<file path="config.mk">
export PLATFORM = ihp-sg13g2
export DESIGN_NAME = rot_seq_ctrl
export DESIGN_NICKNAME = d
export VERILOG_FILES = /design/src/rtl/rot_pkg.sv /design/src/rtl/rot_step.sv /design/src/rtl/rot_seq_ctrl.sv
export SDC_FILE = /design/constraint.sdc
export NUM_CORES = 1
export LEC_CHECK = 0
export ABC_CLOCK_PERIOD_IN_PS = 1600
export BUFFER_PORTS_ARGS = -buffer_cell sg13g2_buf_2
export CORE_MARGIN = 20
export CORE_UTILIZATION = 25
export DETAILED_ROUTE_END_ITERATION = 8
export HOLD_SLACK_MARGIN = 0.12
export SYNTH_ARGS = -nofsm -noshare
export SYNTH_HDL_FRONTEND = slang
export SYNTH_SLANG_ARGS = --single-unit
</file>
<file path="constraint.sdc">
create_clock -name clk -period 1.6 [get_ports clk]
set_clock_uncertainty 0.05 [all_clocks]
set_input_delay 0.24 -clock clk [delete_from_list [all_inputs] [get_ports clk]]
set_output_delay 0.24 -clock clk [all_outputs]
set_load 0.01 [all_outputs]
</file>
<file path="src/rtl/rot_pkg.sv">
// rot_pkg: shared encodings for the rotate/shift sequencer.
// Used by rot_step and rot_seq_ctrl.
package rot_pkg;

  localparam int WIDTH_DEFAULT = 16;

  typedef enum logic [1:0] {
    OP_ROR = 2'd0,
    OP_ROL = 2'd1,
    OP_SLL = 2'd2,
    OP_SRL = 2'd3
  } op_e;

  typedef enum logic [1:0] {
    S_IDLE  = 2'd0,
    S_SHIFT = 2'd1,
    S_DONE  = 2'd2
  } state_e;

endpackage

</file>
<file path="src/rtl/rot_step.sv">
// rot_step: one combinational rotate/shift step of 1 or 4 bits.
// carry_out is the last single bit moved out by the step.
module rot_step
  import rot_pkg::*;
#(
  parameter int WIDTH = WIDTH_DEFAULT
) (
  input  logic [WIDTH-1:0] value,
  input  op_e              op,
  input  logic             nib,
  output logic [WIDTH-1:0] next_value,
  output logic             carry_out
);

  // select the stepped value and the outgoing bit
  always_comb begin
    next_value = value;
    carry_out  = 1'b0;
    unique case (op)
      OP_ROR: begin
        if (nib) begin
          next_value = {value[3:0], value[WIDTH-1:4]};
          carry_out  = value[3];
        end else begin
          next_value = {value[0], value[WIDTH-1:1]};
          carry_out  = value[0];
        end
      end
      OP_ROL: begin
        if (nib) begin
          next_value = {value[WIDTH-5:0], value[WIDTH-1:WIDTH-4]};
          carry_out  = value[WIDTH-4];
        end else begin
          next_value = {value[WIDTH-2:0], value[WIDTH-1]};
          carry_out  = value[WIDTH-1];
        end
      end
      OP_SLL: begin
        if (nib) begin
          next_value = {value[WIDTH-5:0], 4'b0000};
          carry_out  = value[WIDTH-4];
        end else begin
          next_value = {value[WIDTH-2:0], 1'b0};
          carry_out  = value[WIDTH-1];
        end
      end
      OP_SRL: begin
        if (nib) begin
          next_value = {4'b0000, value[WIDTH-1:4]};
          carry_out  = value[3];
        end else begin
          next_value = {1'b0, value[WIDTH-1:1]};
          carry_out  = value[0];
        end
      end
    endcase
  end

endmodule

</file>
<file path="src/rtl/rot_seq_ctrl.sv">
// rot_seq_ctrl: multi-cycle ROR/ROL/SLL/SRL sequencer, valid/ready I/O.
// ROT_SEQ_NIBBLE_STEP_EN enables 4-bit steps while cnt >= 4.
module rot_seq_ctrl
  import rot_pkg::*;
#(
  parameter int WIDTH = WIDTH_DEFAULT,
  parameter int CNT_W = 5
) (
  input  logic             clk,
  input  logic             reset,
  input  logic             in_valid,
  output logic             in_ready,
  input  logic [1:0]       op,
  input  logic [WIDTH-1:0] a,
  input  logic [WIDTH-1:0] b,
  output logic             out_valid,
  input  logic             out_ready,
  output logic [WIDTH-1:0] result,
  output logic             zero,
  output logic             carry
);

  localparam int SW = $clog2(WIDTH);

  state_e           state;
  state_e           state_nxt;
  op_e              op_q;
  op_e              op_nxt;
  logic [CNT_W-1:0] cnt;
  logic [CNT_W-1:0] cnt_nxt;
  logic [CNT_W-1:0] amt;
  logic [CNT_W-1:0] dec;
  logic [WIDTH-1:0] res_nxt;
  logic             carry_nxt;
  logic             nib;
  logic [WIDTH-1:0] step_val;
  logic             step_c;

`ifdef ROT_SEQ_NIBBLE_STEP_EN
  assign nib = (cnt >= CNT_W'(4));
`else
  assign nib = 1'b0;
`endif

  assign dec       = nib ? CNT_W'(4) : CNT_W'(1);
  assign in_ready  = (state == S_IDLE);
  assign out_valid = (state == S_DONE);
  assign zero      = out_valid && (result == '0);

  rot_step #(
    .WIDTH (WIDTH)
  ) u_step (
    .value      (result),
    .op         (op_q),
    .nib        (nib),
    .next_value (step_val),
    .carry_out  (step_c)
  );

  // effective amount: rotates wrap, shifts clamp at WIDTH
  always_comb begin
    amt = '0;
    if (op_e'(op) == OP_ROR || op_e'(op) == OP_ROL) begin
      amt = CNT_W'(b[SW-1:0]);
    end else if (b >= WIDTH'(WIDTH)) begin
      amt = CNT_W'(WIDTH);
    end else begin
      amt = CNT_W'(b);
    end
  end

  // next-state and datapath updates
  always_comb begin
    state_nxt = state;
    op_nxt    = op_q;
    cnt_nxt   = cnt;
    res_nxt   = result;
    carry_nxt = carry;
    unique case (state)
      S_IDLE: begin
        if (in_valid) begin
          op_nxt    = op_e'(op);
          res_nxt   = a;
          carry_nxt = 1'b0;
          cnt_nxt   = amt;
          state_nxt = (amt == '0) ? S_DONE : S_SHIFT;
        end
      end
      S_SHIFT: begin
        res_nxt   = step_val;
        carry_nxt = step_c;
        cnt_nxt   = cnt - dec;
        if (cnt == dec) begin
          state_nxt = S_DONE;
        end
      end
      S_DONE: begin
        if (out_ready) begin
          state_nxt = S_IDLE;
        end
      end
      default: begin
        state_nxt = S_IDLE;
      end
    endcase
  end

  // state and datapath registers
  always_ff @(posedge clk or posedge reset) begin
    if (reset) begin
      state  <= S_IDLE;
      op_q   <= OP_ROR;
      cnt    <= '0;
      result <= '0;
      carry  <= 1'b0;
    end else begin
      state  <= state_nxt;
      op_q   <= op_nxt;
      cnt    <= cnt_nxt;
      result <= res_nxt;
      carry  <= carry_nxt;
    end
  end

endmodule
</file>
==> results of run 1 <==
power groups by stage:
stage          sequential [mW]  clock [mW]  combinational [mW]
4_1_cts                   1.57       0.269                1.45
5_1_grt                   1.60       0.295                1.56
6_report                  1.57       0.260                1.44
3_5_place_dp              1.58           0                1.44
3_3_place_gp              1.57           0                1.43
2_1_floorplan             1.54           0                1.17
metrics by stage:
step / instances / instance area (um^2)
6_report: 244 / 3470
5_1_grt: 244 / 3470
4_1_cts: 244 / 3470
3_5_place_dp: 237 / 3380
3_3_place_gp: 237 / 3380
2_1_floorplan: 170 / 2900
flip-flops by register name, summed over array words and instances, names as in the netlist:
signal	flops
op_q	2
carry	1
state	2
result	16
cnt	5
final timing paths:
path	startpoint	end	slack, ns	depth (start not counted)
worst min register to register	cnt[2]	cnt[2]	0.27	1
max in group asynchronous	reset	result[2]	0.86	3
min in group asynchronous	reset	state[1]	0.36	2
worst max-delay path	result[14]	zero	0.22	4
worst max register to register	op_q[0]	result[5]	0.31	5
worst min-delay path	b[0]	cnt[0]	0.19	2
synthesized netlist by cell type (all sizes together):
master | count | area, um^2
or3 | 2 | 25.4
nand4 | 1 | 10.9
nand2b | 3 | 27.2
or4 | 2 | 29.0
o21ai | 21 | 191
a22oi | 18 | 195
a21o | 4 | 50.8
buf | 8 | 165
or2 | 2 | 18.1
nor2 | 4 | 29.0
nand2 | 18 | 134
xnor2 | 1 | 14.5
a221oi | 4 | 58.1
a21oi | 7 | 63.5
nand3 | 3 | 27.2
nor3 | 1 | 9.07
inv | 12 | 67.1
nor2b | 2 | 21.8
dfrbpq | 26 | 1270
mux2 | 19 | 357
nand3b | 2 | 25.4
and2 | 2 | 18.1
nor4 | 8 | 87.1
area by class of cell:
cell class              instances  area, um^2  area share [%]
inverters                      12        67.1            1.94
repair buffers                 75         648            18.7
clock buffers                   5        72.6            2.09
flip-flops and latches         26        1270            36.8
clock inverters                 2        10.9           0.314
multi-input cells             124        1390            40.2
routing by layer:
layer	share of wire, %	wire length, um	vias up	track usage [%]
Metal1	-	-	798	-
Metal2	48	3340	668	9.71
Metal3	51	3540	11	7.53
Metal4	0.89	62	0	0
Metal5	0	0	-	0
logic make-up (layout without fill, tap and decap cells):
family | count (synthesis) | after routing | share of synthesized area [%]
buffers and inverters | 20 | 94 | 8.01
AOI/OAI and AO/OA | 54 | 54 | 19.3
DFF | 26 | 26 | 43.9
xor gates and xnor gates | 1 | 1 | 0.501
and+or+nand+nor | 50 | 50 | 16.0
muxes | 19 | 19 | 12.3
==> flow_summary.json, run 1 <==
{
  "fmax_mhz": 723,
  "critical_path.max_stage_delay_ns": 0.24,
  "start_util_pct": 26.4,
  "drtPass1Iterations": 3,
  "finalWorstSetupSlack_ns": 0.218,
  "die_y_um": 148,
  "clockPowerShare_pct": 8.0,
  "maxCapViolCount": 0,
  "row_count": 27,
  "totalWireLength_um": 6940,
  "ys_types": 29,
  "start_kind": "flip-flop",
  "drt_iter0_drc": 55,
  "crit_fanout": 6,
  "seq_area_frac_synth_pct": 43.9,
  "antenna_left": 0,
  "maxSlewViolCount": 0,
  "postSynthNetCount": 208,
  "cts_hold_buf": 0,
  "final_common_cell": "buf_2",
  "clk_pin_slew_ns": 0.05,
  "maxSlewHeadroom_pct": 90.5,
  "io_buffers": 57,
  "num_antenna_cells": 0,
  "hold_violations": 0,
  "crit_path_end_kind": "output port",
  "numCtsBuffers": 5,
  "area_growth_pct": 19.5,
  "cts_sinks": 26,
  "ys_ff_latch": 26,
  "grt_max_degree": 9,
  "fin_crit_sh_pct": 86.4,
  "utilization_pct": 31.6,
  "gp_congestion": 0.581,
  "synthCells": 170,
  "required_ns": 1.31,
  "critPathMostFrequentCell": "nor4_1",
  "antenna_found_initial": 0,
  "routed_via_density": 6.05,
  "pre_cts_ws_ns": 0.314,
  "die_area_um2": 21800,
  "drive_gt1_share_pct": 29.5,
  "nWellTaps": 0,
  "p_comb_share_pct": 44.0,
  "cts_max_path_buffers": 2,
  "cellPowerDensity_nw_per_um2": 942,
  "avgSynthCellArea_um2": 17.1,
  "cts_setup_buffers": 0,
  "fill_cells": 741,
  "peakVddDrop_v": 0.0221,
  "rsz0062_at_grt": "no",
  "total_leakage_power_nw": 485,
  "fin_crit_ns": 1.38,
  "grt.total_usage_pct": 4.25,
  "cts_resized": 0,
  "critPathKind": "reg -> out",
  "slowest_stage": "dfrbpq_1",
  "finalPower_mw": 3.26,
  "switchingPower_mw": 1.04,
  "layout_common_cells": "57 x buf_2, 26 x dfrbpq_1, 21 x o21ai_1, 18 x a22oi_1, 18 x buf_1",
  "tightest_slew_ns": 0.238,
  "synthesis.area_um2": 2900,
  "die_w_um": 148,
  "grt_pass1_wl_um": 10100,
  "finalSetupTns_ns": 0,
  "clock-root-buffer": "buf_4",
  "whs_ns": 0.186,
  "crit_family": "simple AND/OR/NAND/NOR gates",
  "ys_warn_count": 1,
  "cts_tree": "built",
  "worstSkewPairLatency_ns": 0.20,
  "critPathBufInv": 1,
  "setup_viol": 0,
  "crit_chain": "nor4_1 > nand3_1 > nor4_1 > buf_2",
  "overflow": 0,
  "outcome": "finished, final reports clean",
  "p_int_mw": 2.22,
  "p_sw_share_pct": 31.9,
  "coreArea_um2": 11000,
  "seqPwrFrac_pct": 48.0,
  "grt_pass1_vias": 1505,
  "hp-class": "in -> reg",
  "arrival_ns": 1.09,
  "routedWlPerCell_um": 28.4,
  "layout.nets": 282,
  "drv_fanout": 0,
  "cts_max_level": 2,
  "vias": 1477,
  "drc_errors": 0,
  "dp_hpwl_um": 5590,
  "io_pins": 58
}
Note: power is estimated with default switching activity, not from simulation.
==> run 2, diff against run 1 <==
--- a/config.mk
+++ b/config.mk
@@ -7,10 +7,11 @@
 export LEC_CHECK = 0
 export ABC_CLOCK_PERIOD_IN_PS = 1600
 export BUFFER_PORTS_ARGS = -buffer_cell sg13g2_buf_2
-export CORE_MARGIN = 20
+export CORE_MARGIN = 25
 export CORE_UTILIZATION = 25
 export DETAILED_ROUTE_END_ITERATION = 8
 export HOLD_SLACK_MARGIN = 0.12
+export PLACE_DENSITY = 0.53
 export SYNTH_ARGS = -nofsm -noshare
 export SYNTH_HDL_FRONTEND = slang
 export SYNTH_SLANG_ARGS = --single-unit
==> flow_summary.json, run 2 (synthesis results as in run 1) <==
{
  "reg2reg_from": "op_q[0]",
  "die_y_um": 158,
  "whs_endpoint": "cnt[0]",
  "numCtsBuffers": 5,
  "peakVddDrop_v": 0.00885,
  "drive_gt1_share_pct": 30.2,
  "start_util_pct": 25.6,
  "largest-register": "result",
  "crit_chain": "nor4_1 > nand3_1 > nor4_1 > buf_2",
  "critPathKind": "reg -> out",
  "drc_errors": 0,
  "maxCapViolCount": 0,
  "utilization_pct": 30.6,
  "critPathMostFrequentCell": "nor4_1",
  "layout.nets": 280,
  "cts_hold_buf": 0,
  "clock-root-buffer": "buf_4",
  "row_count": 28,
  "rrSetupSlack_ns": 0.30,
  "cts_sinks": 26,
  "finalSetupTns_ns": 0,
  "worstSkewPairLatency_ns": 0.20,
  "maxSlewViolCount": 0,
  "crit_path_end_kind": "output port",
  "tightest_slew_ns": 0.413,
  "num_antenna_cells": 0,
  "setup_viol": 0,
  "required_ns": 1.31,
  "io_pins": 58,
  "drt_iter0_drc": 67,
  "cts_setup_buffers": 0,
  "fmax_mhz": 715,
  "hp-start": "b[0]",
  "cts_resized": 0,
  "io_buffers": 57,
  "worst-r2r-cell-count": 5,
  "r2r_end": "result[13]",
  "routed_via_density": 6.14,
  "drtPass1Iterations": 4,
  "totalWireLength_um": 7410,
  "gp_congestion": 0.577,
  "wl_metal3_um": 3800,
  "whs_ns": 0.183,
  "grt.total_usage_pct": 3.99,
  "coreArea_um2": 11300,
  "cts_tree": "built",
  "largest_reg_flops": 16,
  "antenna_left": 0,
  "cts_max_level": 2,
  "drt-metal2-wl_um": 3530,
  "area_growth_pct": 19.6,
  "dp_hpwl_um": 5980,
  "grt_max_degree": 9,
  "crit_fanout": 5,
  "grt_pass1_wl_um": 10900,
  "drv_fanout": 0,
  "routedWlPerCell_um": 30.6,
  "die_w_um": 158,
  "fin_crit_ns": 1.40,
  "critical_path.max_stage_delay_ns": 0.22,
  "hold_depth": 2,
  "clk_pin_slew_ns": 0.05,
  "fin_crit_sh_pct": 87.4,
  "vias": 1487,
  "slowest_stage": "dfrbpq_1",
  "overflow": 0,
  "antenna_found_initial": 0,
  "nWellTaps": 0,
  "hold_violations": 0,
  "rsz0062_at_grt": "no",
  "cts_max_path_buffers": 2,
  "start_kind": "flip-flop",
  "wl_metal4_um": 76,
  "reg.largest.list": "result: 16 flops, cnt: 5 flops",
  "arrival_ns": 1.11,
  "final_common_cell": "buf_2",
  "die_area_um2": 24900,
  "layout_common_cells": "57 x buf_2, 26 x dfrbpq_1, 21 x o21ai_1, 18 x a22oi_1, 17 x nand2_1",
  "total_leakage_power_nw": 500,
  "outcome": "finished, final reports clean",
  "hp-class": "in -> reg",
  "maxSlewHeadroom_pct": 83.5,
  "grt_pass1_vias": 1560,
  "cellPowerDensity_nw_per_um2": 956
}
==> run 2: changes by cell type in the layout (fill, tap and decap cells not counted) <==
cell   before  now
buf_1      18   15
buf_8       0    1
==> run 2: per-layer routing <==
metal	vias to the layer above	share of wire, %	GRT usage, %
Metal5	-	0	0
Metal4	0	1.0	0
Metal1	791	-	-
Metal3	22	51	7.30
Metal2	674	48	8.80
==> run 2: through the flow <==
step / area (um^2) / setup WS [ns] / power (mW) / std cells
5_1_grt: 3470 / 0.0495 / 3.54 / 242
2_1_floorplan: 2900 / 0.489 / 2.71 / 170
4_1_cts: 3470 / 0.168 / 3.35 / 242
3_5_place_dp: 3380 / 0.309 / 3.08 / 235
3_3_place_gp: 3380 / 0.352 / 3.08 / 235
6_report: 3470 / 0.202 / 3.32 / 242
==> run 2: critical path, delay by kind of cell (launching register included) <==
kind | cells | cell delay [ns]
and+or+nand+nor | 3 | 0.54
DFF | 1 | 0.22
buffers and inverters | 1 | 0.15
==> run 2: layout make-up <==
cell class	count	area, um^2
multi-input combinational	124	1390
fill	796	7860
clock inverter	2	10.9
inverter	12	67.1
sequential	26	1270
clock buffer	5	72.6
timing repair buffer	73	650
==> run 2: how the worst max path moves through the flow <==
| stage | from | endpoint | slack (ns) | cells after the start |
|---|---|---|---|---|
| finish | result[9] | zero | 0.20 | 4 |
| global route | result[14] | zero | 0.05 | 4 |
| CTS | result[9] | zero | 0.17 | 4 |
| detailed placement | op_q[0] | result[14] | 0.31 | 5 |
| global placement | op_q[0] | result[3] | 0.35 | 5 |
| floorplan | op_q[1] | result[3] | 0.49 | 5 |
==> run 2: power breakdown <==
part | total [mW] | internal (mW) | switching, mW
logic | 1.48 | 0.818 | 0.664
registers | 1.57 | 1.32 | 0.242
clock network | 0.266 | 0.120 | 0.146
total | 3.32 | 2.26 | 1.05
==> run 3, diff against run 2 <==
--- a/config.mk
+++ b/config.mk
@@ -11,7 +11,8 @@
 export CORE_UTILIZATION = 25
 export DETAILED_ROUTE_END_ITERATION = 8
 export HOLD_SLACK_MARGIN = 0.12
-export PLACE_DENSITY = 0.53
+export PLACE_DENSITY = 0.52
 export SYNTH_ARGS = -nofsm -noshare
 export SYNTH_HDL_FRONTEND = slang
+export SYNTH_HIERARCHICAL = 1
 export SYNTH_SLANG_ARGS = --single-unit
==> flow_summary.json, run 3 <==
{
  "outcome": "finished, final reports clean",
  "yosysTopAreaCell": "dfrbpq_1",
  "utilization_pct": 30.2,
  "p_int_mw": 2.68,
  "crit_fanout": 7,
  "vias": 1599,
  "routedWlPerCell_um": 32.2,
  "finalSetupTns_ns": 0,
  "slowest_stage": "dfrbpq_1",
  "required_ns": 1.31,
  "antenna_left": 0,
  "worstSkewPairLatency_ns": 0.20,
  "start_util_pct": 26.2,
  "avgSynthCellArea_um2": 19.4,
  "numCtsBuffers": 5,
  "grt_pass1_wl_um": 12000,
  "routed_via_density": 6.32,
  "synth_top_area_share_pct": 36.3,
  "clockPowerShare_pct": 6.7,
  "cp.depth": 4,
  "ys_top_cells_by_count": "27 x mux2_1, 26 x dfrbpq_1, 15 x a21oi_1, 10 x o21ai_1, 9 x mux4_1",
  "p_sw_share_pct": 32.0,
  "totalWireLength_um": 8150,
  "crit_path_end_kind": "output port",
  "dpl_cell_area_um2": 3950,
  "setup_viol": 0,
  "final_common_cell": "buf_2",
  "ys.flop_type": "dfrbpq_1",
  "crit_chain": "nor4_1 > nand3_1 > nor4_1 > buf_2",
  "fill_cells": 905,
  "layout.nets": 291,
  "synth_most_common_cell": "mux2_1",
  "synthesis.area_um2": 3510,
  "grt_max_degree": 20,
  "layout_common_cells": "59 x buf_2, 27 x mux2_1, 26 x dfrbpq_1, 16 x buf_1, 15 x a21oi_1",
  "critPathKind": "reg -> out",
  "peakVddDrop_v": 0.0121,
  "hp-class": "in -> reg",
  "reg.largest.list": "result: 16 flops, cnt: 5 flops",
  "cellPowerDensity_nw_per_um2": 973,
  "rsz0062_at_grt": "no",
  "maxCapViolCount": 0,
  "largest-register": "result",
  "largest_reg_flops": 16,
  "fin_crit_sh_pct": 92.4,
  "io_pins": 58,
  "gp_congestion": 0.540,
  "ys_types": 34,
  "num_antenna_cells": 0,
  "grt.total_usage_pct": 3.80,
  "coreArea_um2": 13400,
  "seqPwrFrac_pct": 42.0,
  "cts_tree": "built",
  "hold_violations": 0,
  "dp.cells": 246,
  "arrival_ns": 1.19,
  "clock-root-buffer": "buf_4",
  "die_area_um2": 28400,
  "synthTopCellsByArea": "dfrbpq_1 36%, mux2_1 14%, mux4_1 9.8%",
  "hold_depth": 3,
  "nWellTaps": 0,
  "start_kind": "flip-flop",
  "crit_family": "simple AND/OR/NAND/NOR gates",
  "dp_hpwl_um": 6630,
  "cts_max_path_buffers": 2,
  "maxSlewViolCount": 0,
  "antenna_found_initial": 0,
  "final-instance-count-excl-fill": 253,
  "maxSlewHeadroom_pct": 90.7,
  "drtPass1Iterations": 4,
  "fmax_mhz": 676,
  "fin_area_um2": 4040,
  "switchingPower_mw": 1.26,
  "synthCells": 181,
  "die_w_um": 169,
  "grt_pass1_vias": 1719,
  "cts_setup_buffers": 0,
  "overflow": 0,
  "total_leakage_power_nw": 603,
  "critPathMostFrequentCell": "nor4_1",
  "ys_warn_count": 4,
  "die_y_um": 169,
  "clk_pin_slew_ns": 0.05,
  "io_buffers": 57,
  "seq_area_frac_synth_pct": 36.3,
  "drc_errors": 0,
  "fin_crit_ns": 1.48,
  "p_comb_share_pct": 51.2,
  "critical_path.max_stage_delay_ns": 0.26,
  "cts_max_level": 2,
  "drive_gt1_share_pct": 32.4,
  "cts_sinks": 26,
  "critPathBufInv": 1,
  "tightest_slew_ns": 0.234,
  "ys_ff_latch": 26,
  "worst-r2r-cell-count": 5,
  "area_growth_pct": 15.1,
  "drt_iter0_drc": 72,
  "row_count": 30,
  "drv_fanout": 0,
  "postSynthNetCount": 219
}
[run 3: kinds of logic (layout without fill, tap and decap cells)]
logic type             count (synthesis)  count (layout)  synth area share [%]
XOR/XNOR                               2               2                 0.826
flip-flops                            26              26                  36.3
other                                  1               1                 0.207
multiplexers                          44              44                  28.3
buffers and inverters                 20              92                  7.95
AO/OA/AOI/OAI                         41              41                  12.4
AND/OR/NAND/NOR                       47              47                  14.1
[run 3: layout make-up]
cell class / instances / area, um^2 / area share, %
Sequential cell: 26 / 1270 / 31.5
Timing Repair Buffer: 75 / 651 / 16.1
Inverter: 10 / 65.3 / 1.62
Clock buffer: 5 / 72.6 / 1.79
Multi-Input combinational cell: 134 / 1960 / 48.5
Clock inverter: 2 / 10.9 / 0.269
Tie cell: 1 / 7.26 / 0.179
[run 3: stage by stage]
stage	setup WS, ns	power, mW	hold WS, ns
final	0.122	3.94	0.178
after floorplan	0.416	3.30	0.269
after detailed placement	0.287	3.69	0.264
after global placement	0.261	3.69	0.266
after global routing	0.00538	4.22	0.169
after CTS	0.0614	3.96	0.171
[run 3: final timing paths]
check | end | slack [ns] | start
setup / recovery | zero | 0.12 | result[10]
hold reg to reg | carry | 0.28 | carry
setup reg to reg | result[9] | 0.30 | op_q[1]
hold / removal | cnt[3] | 0.18 | b[3]
max in group asynchronous | result[10] | 0.85 | reset
min in group asynchronous | op_q[1] | 0.37 | reset
[run 3: power by group through the flow]
stage	registers (mW)	logic, mW	clock network [mW]
floorplan	1.64	1.66	0
global placement	1.67	2.02	0
finish	1.66	2.02	0.265
detailed placement	1.67	2.02	0
global route	1.71	2.21	0.298
CTS	1.66	2.03	0.275
[run 3: worst register-to-register path: cells and delay by family, from the launching register on]
family | cells | stage delay (ns)
xor gates and xnor gates | 1 | 0.26
buffers and inverters | 1 | 0.21
DFF | 1 | 0.26
muxes | 3 | 0.40
[run 3: routing by layer]
metal	part of all wire, %	routed length (um)	GRT usage, %
Metal2	45	3630	7.72
Metal3	54	4370	7.44
Metal4	1.7	140	0
Metal5	0	0	0
[run 3: repair_timing]
action / in CTS / in global routing
resized for setup: 0 / 1
hold buffers: 0 / 0
endpoints found under the setup margin: 0 / 1
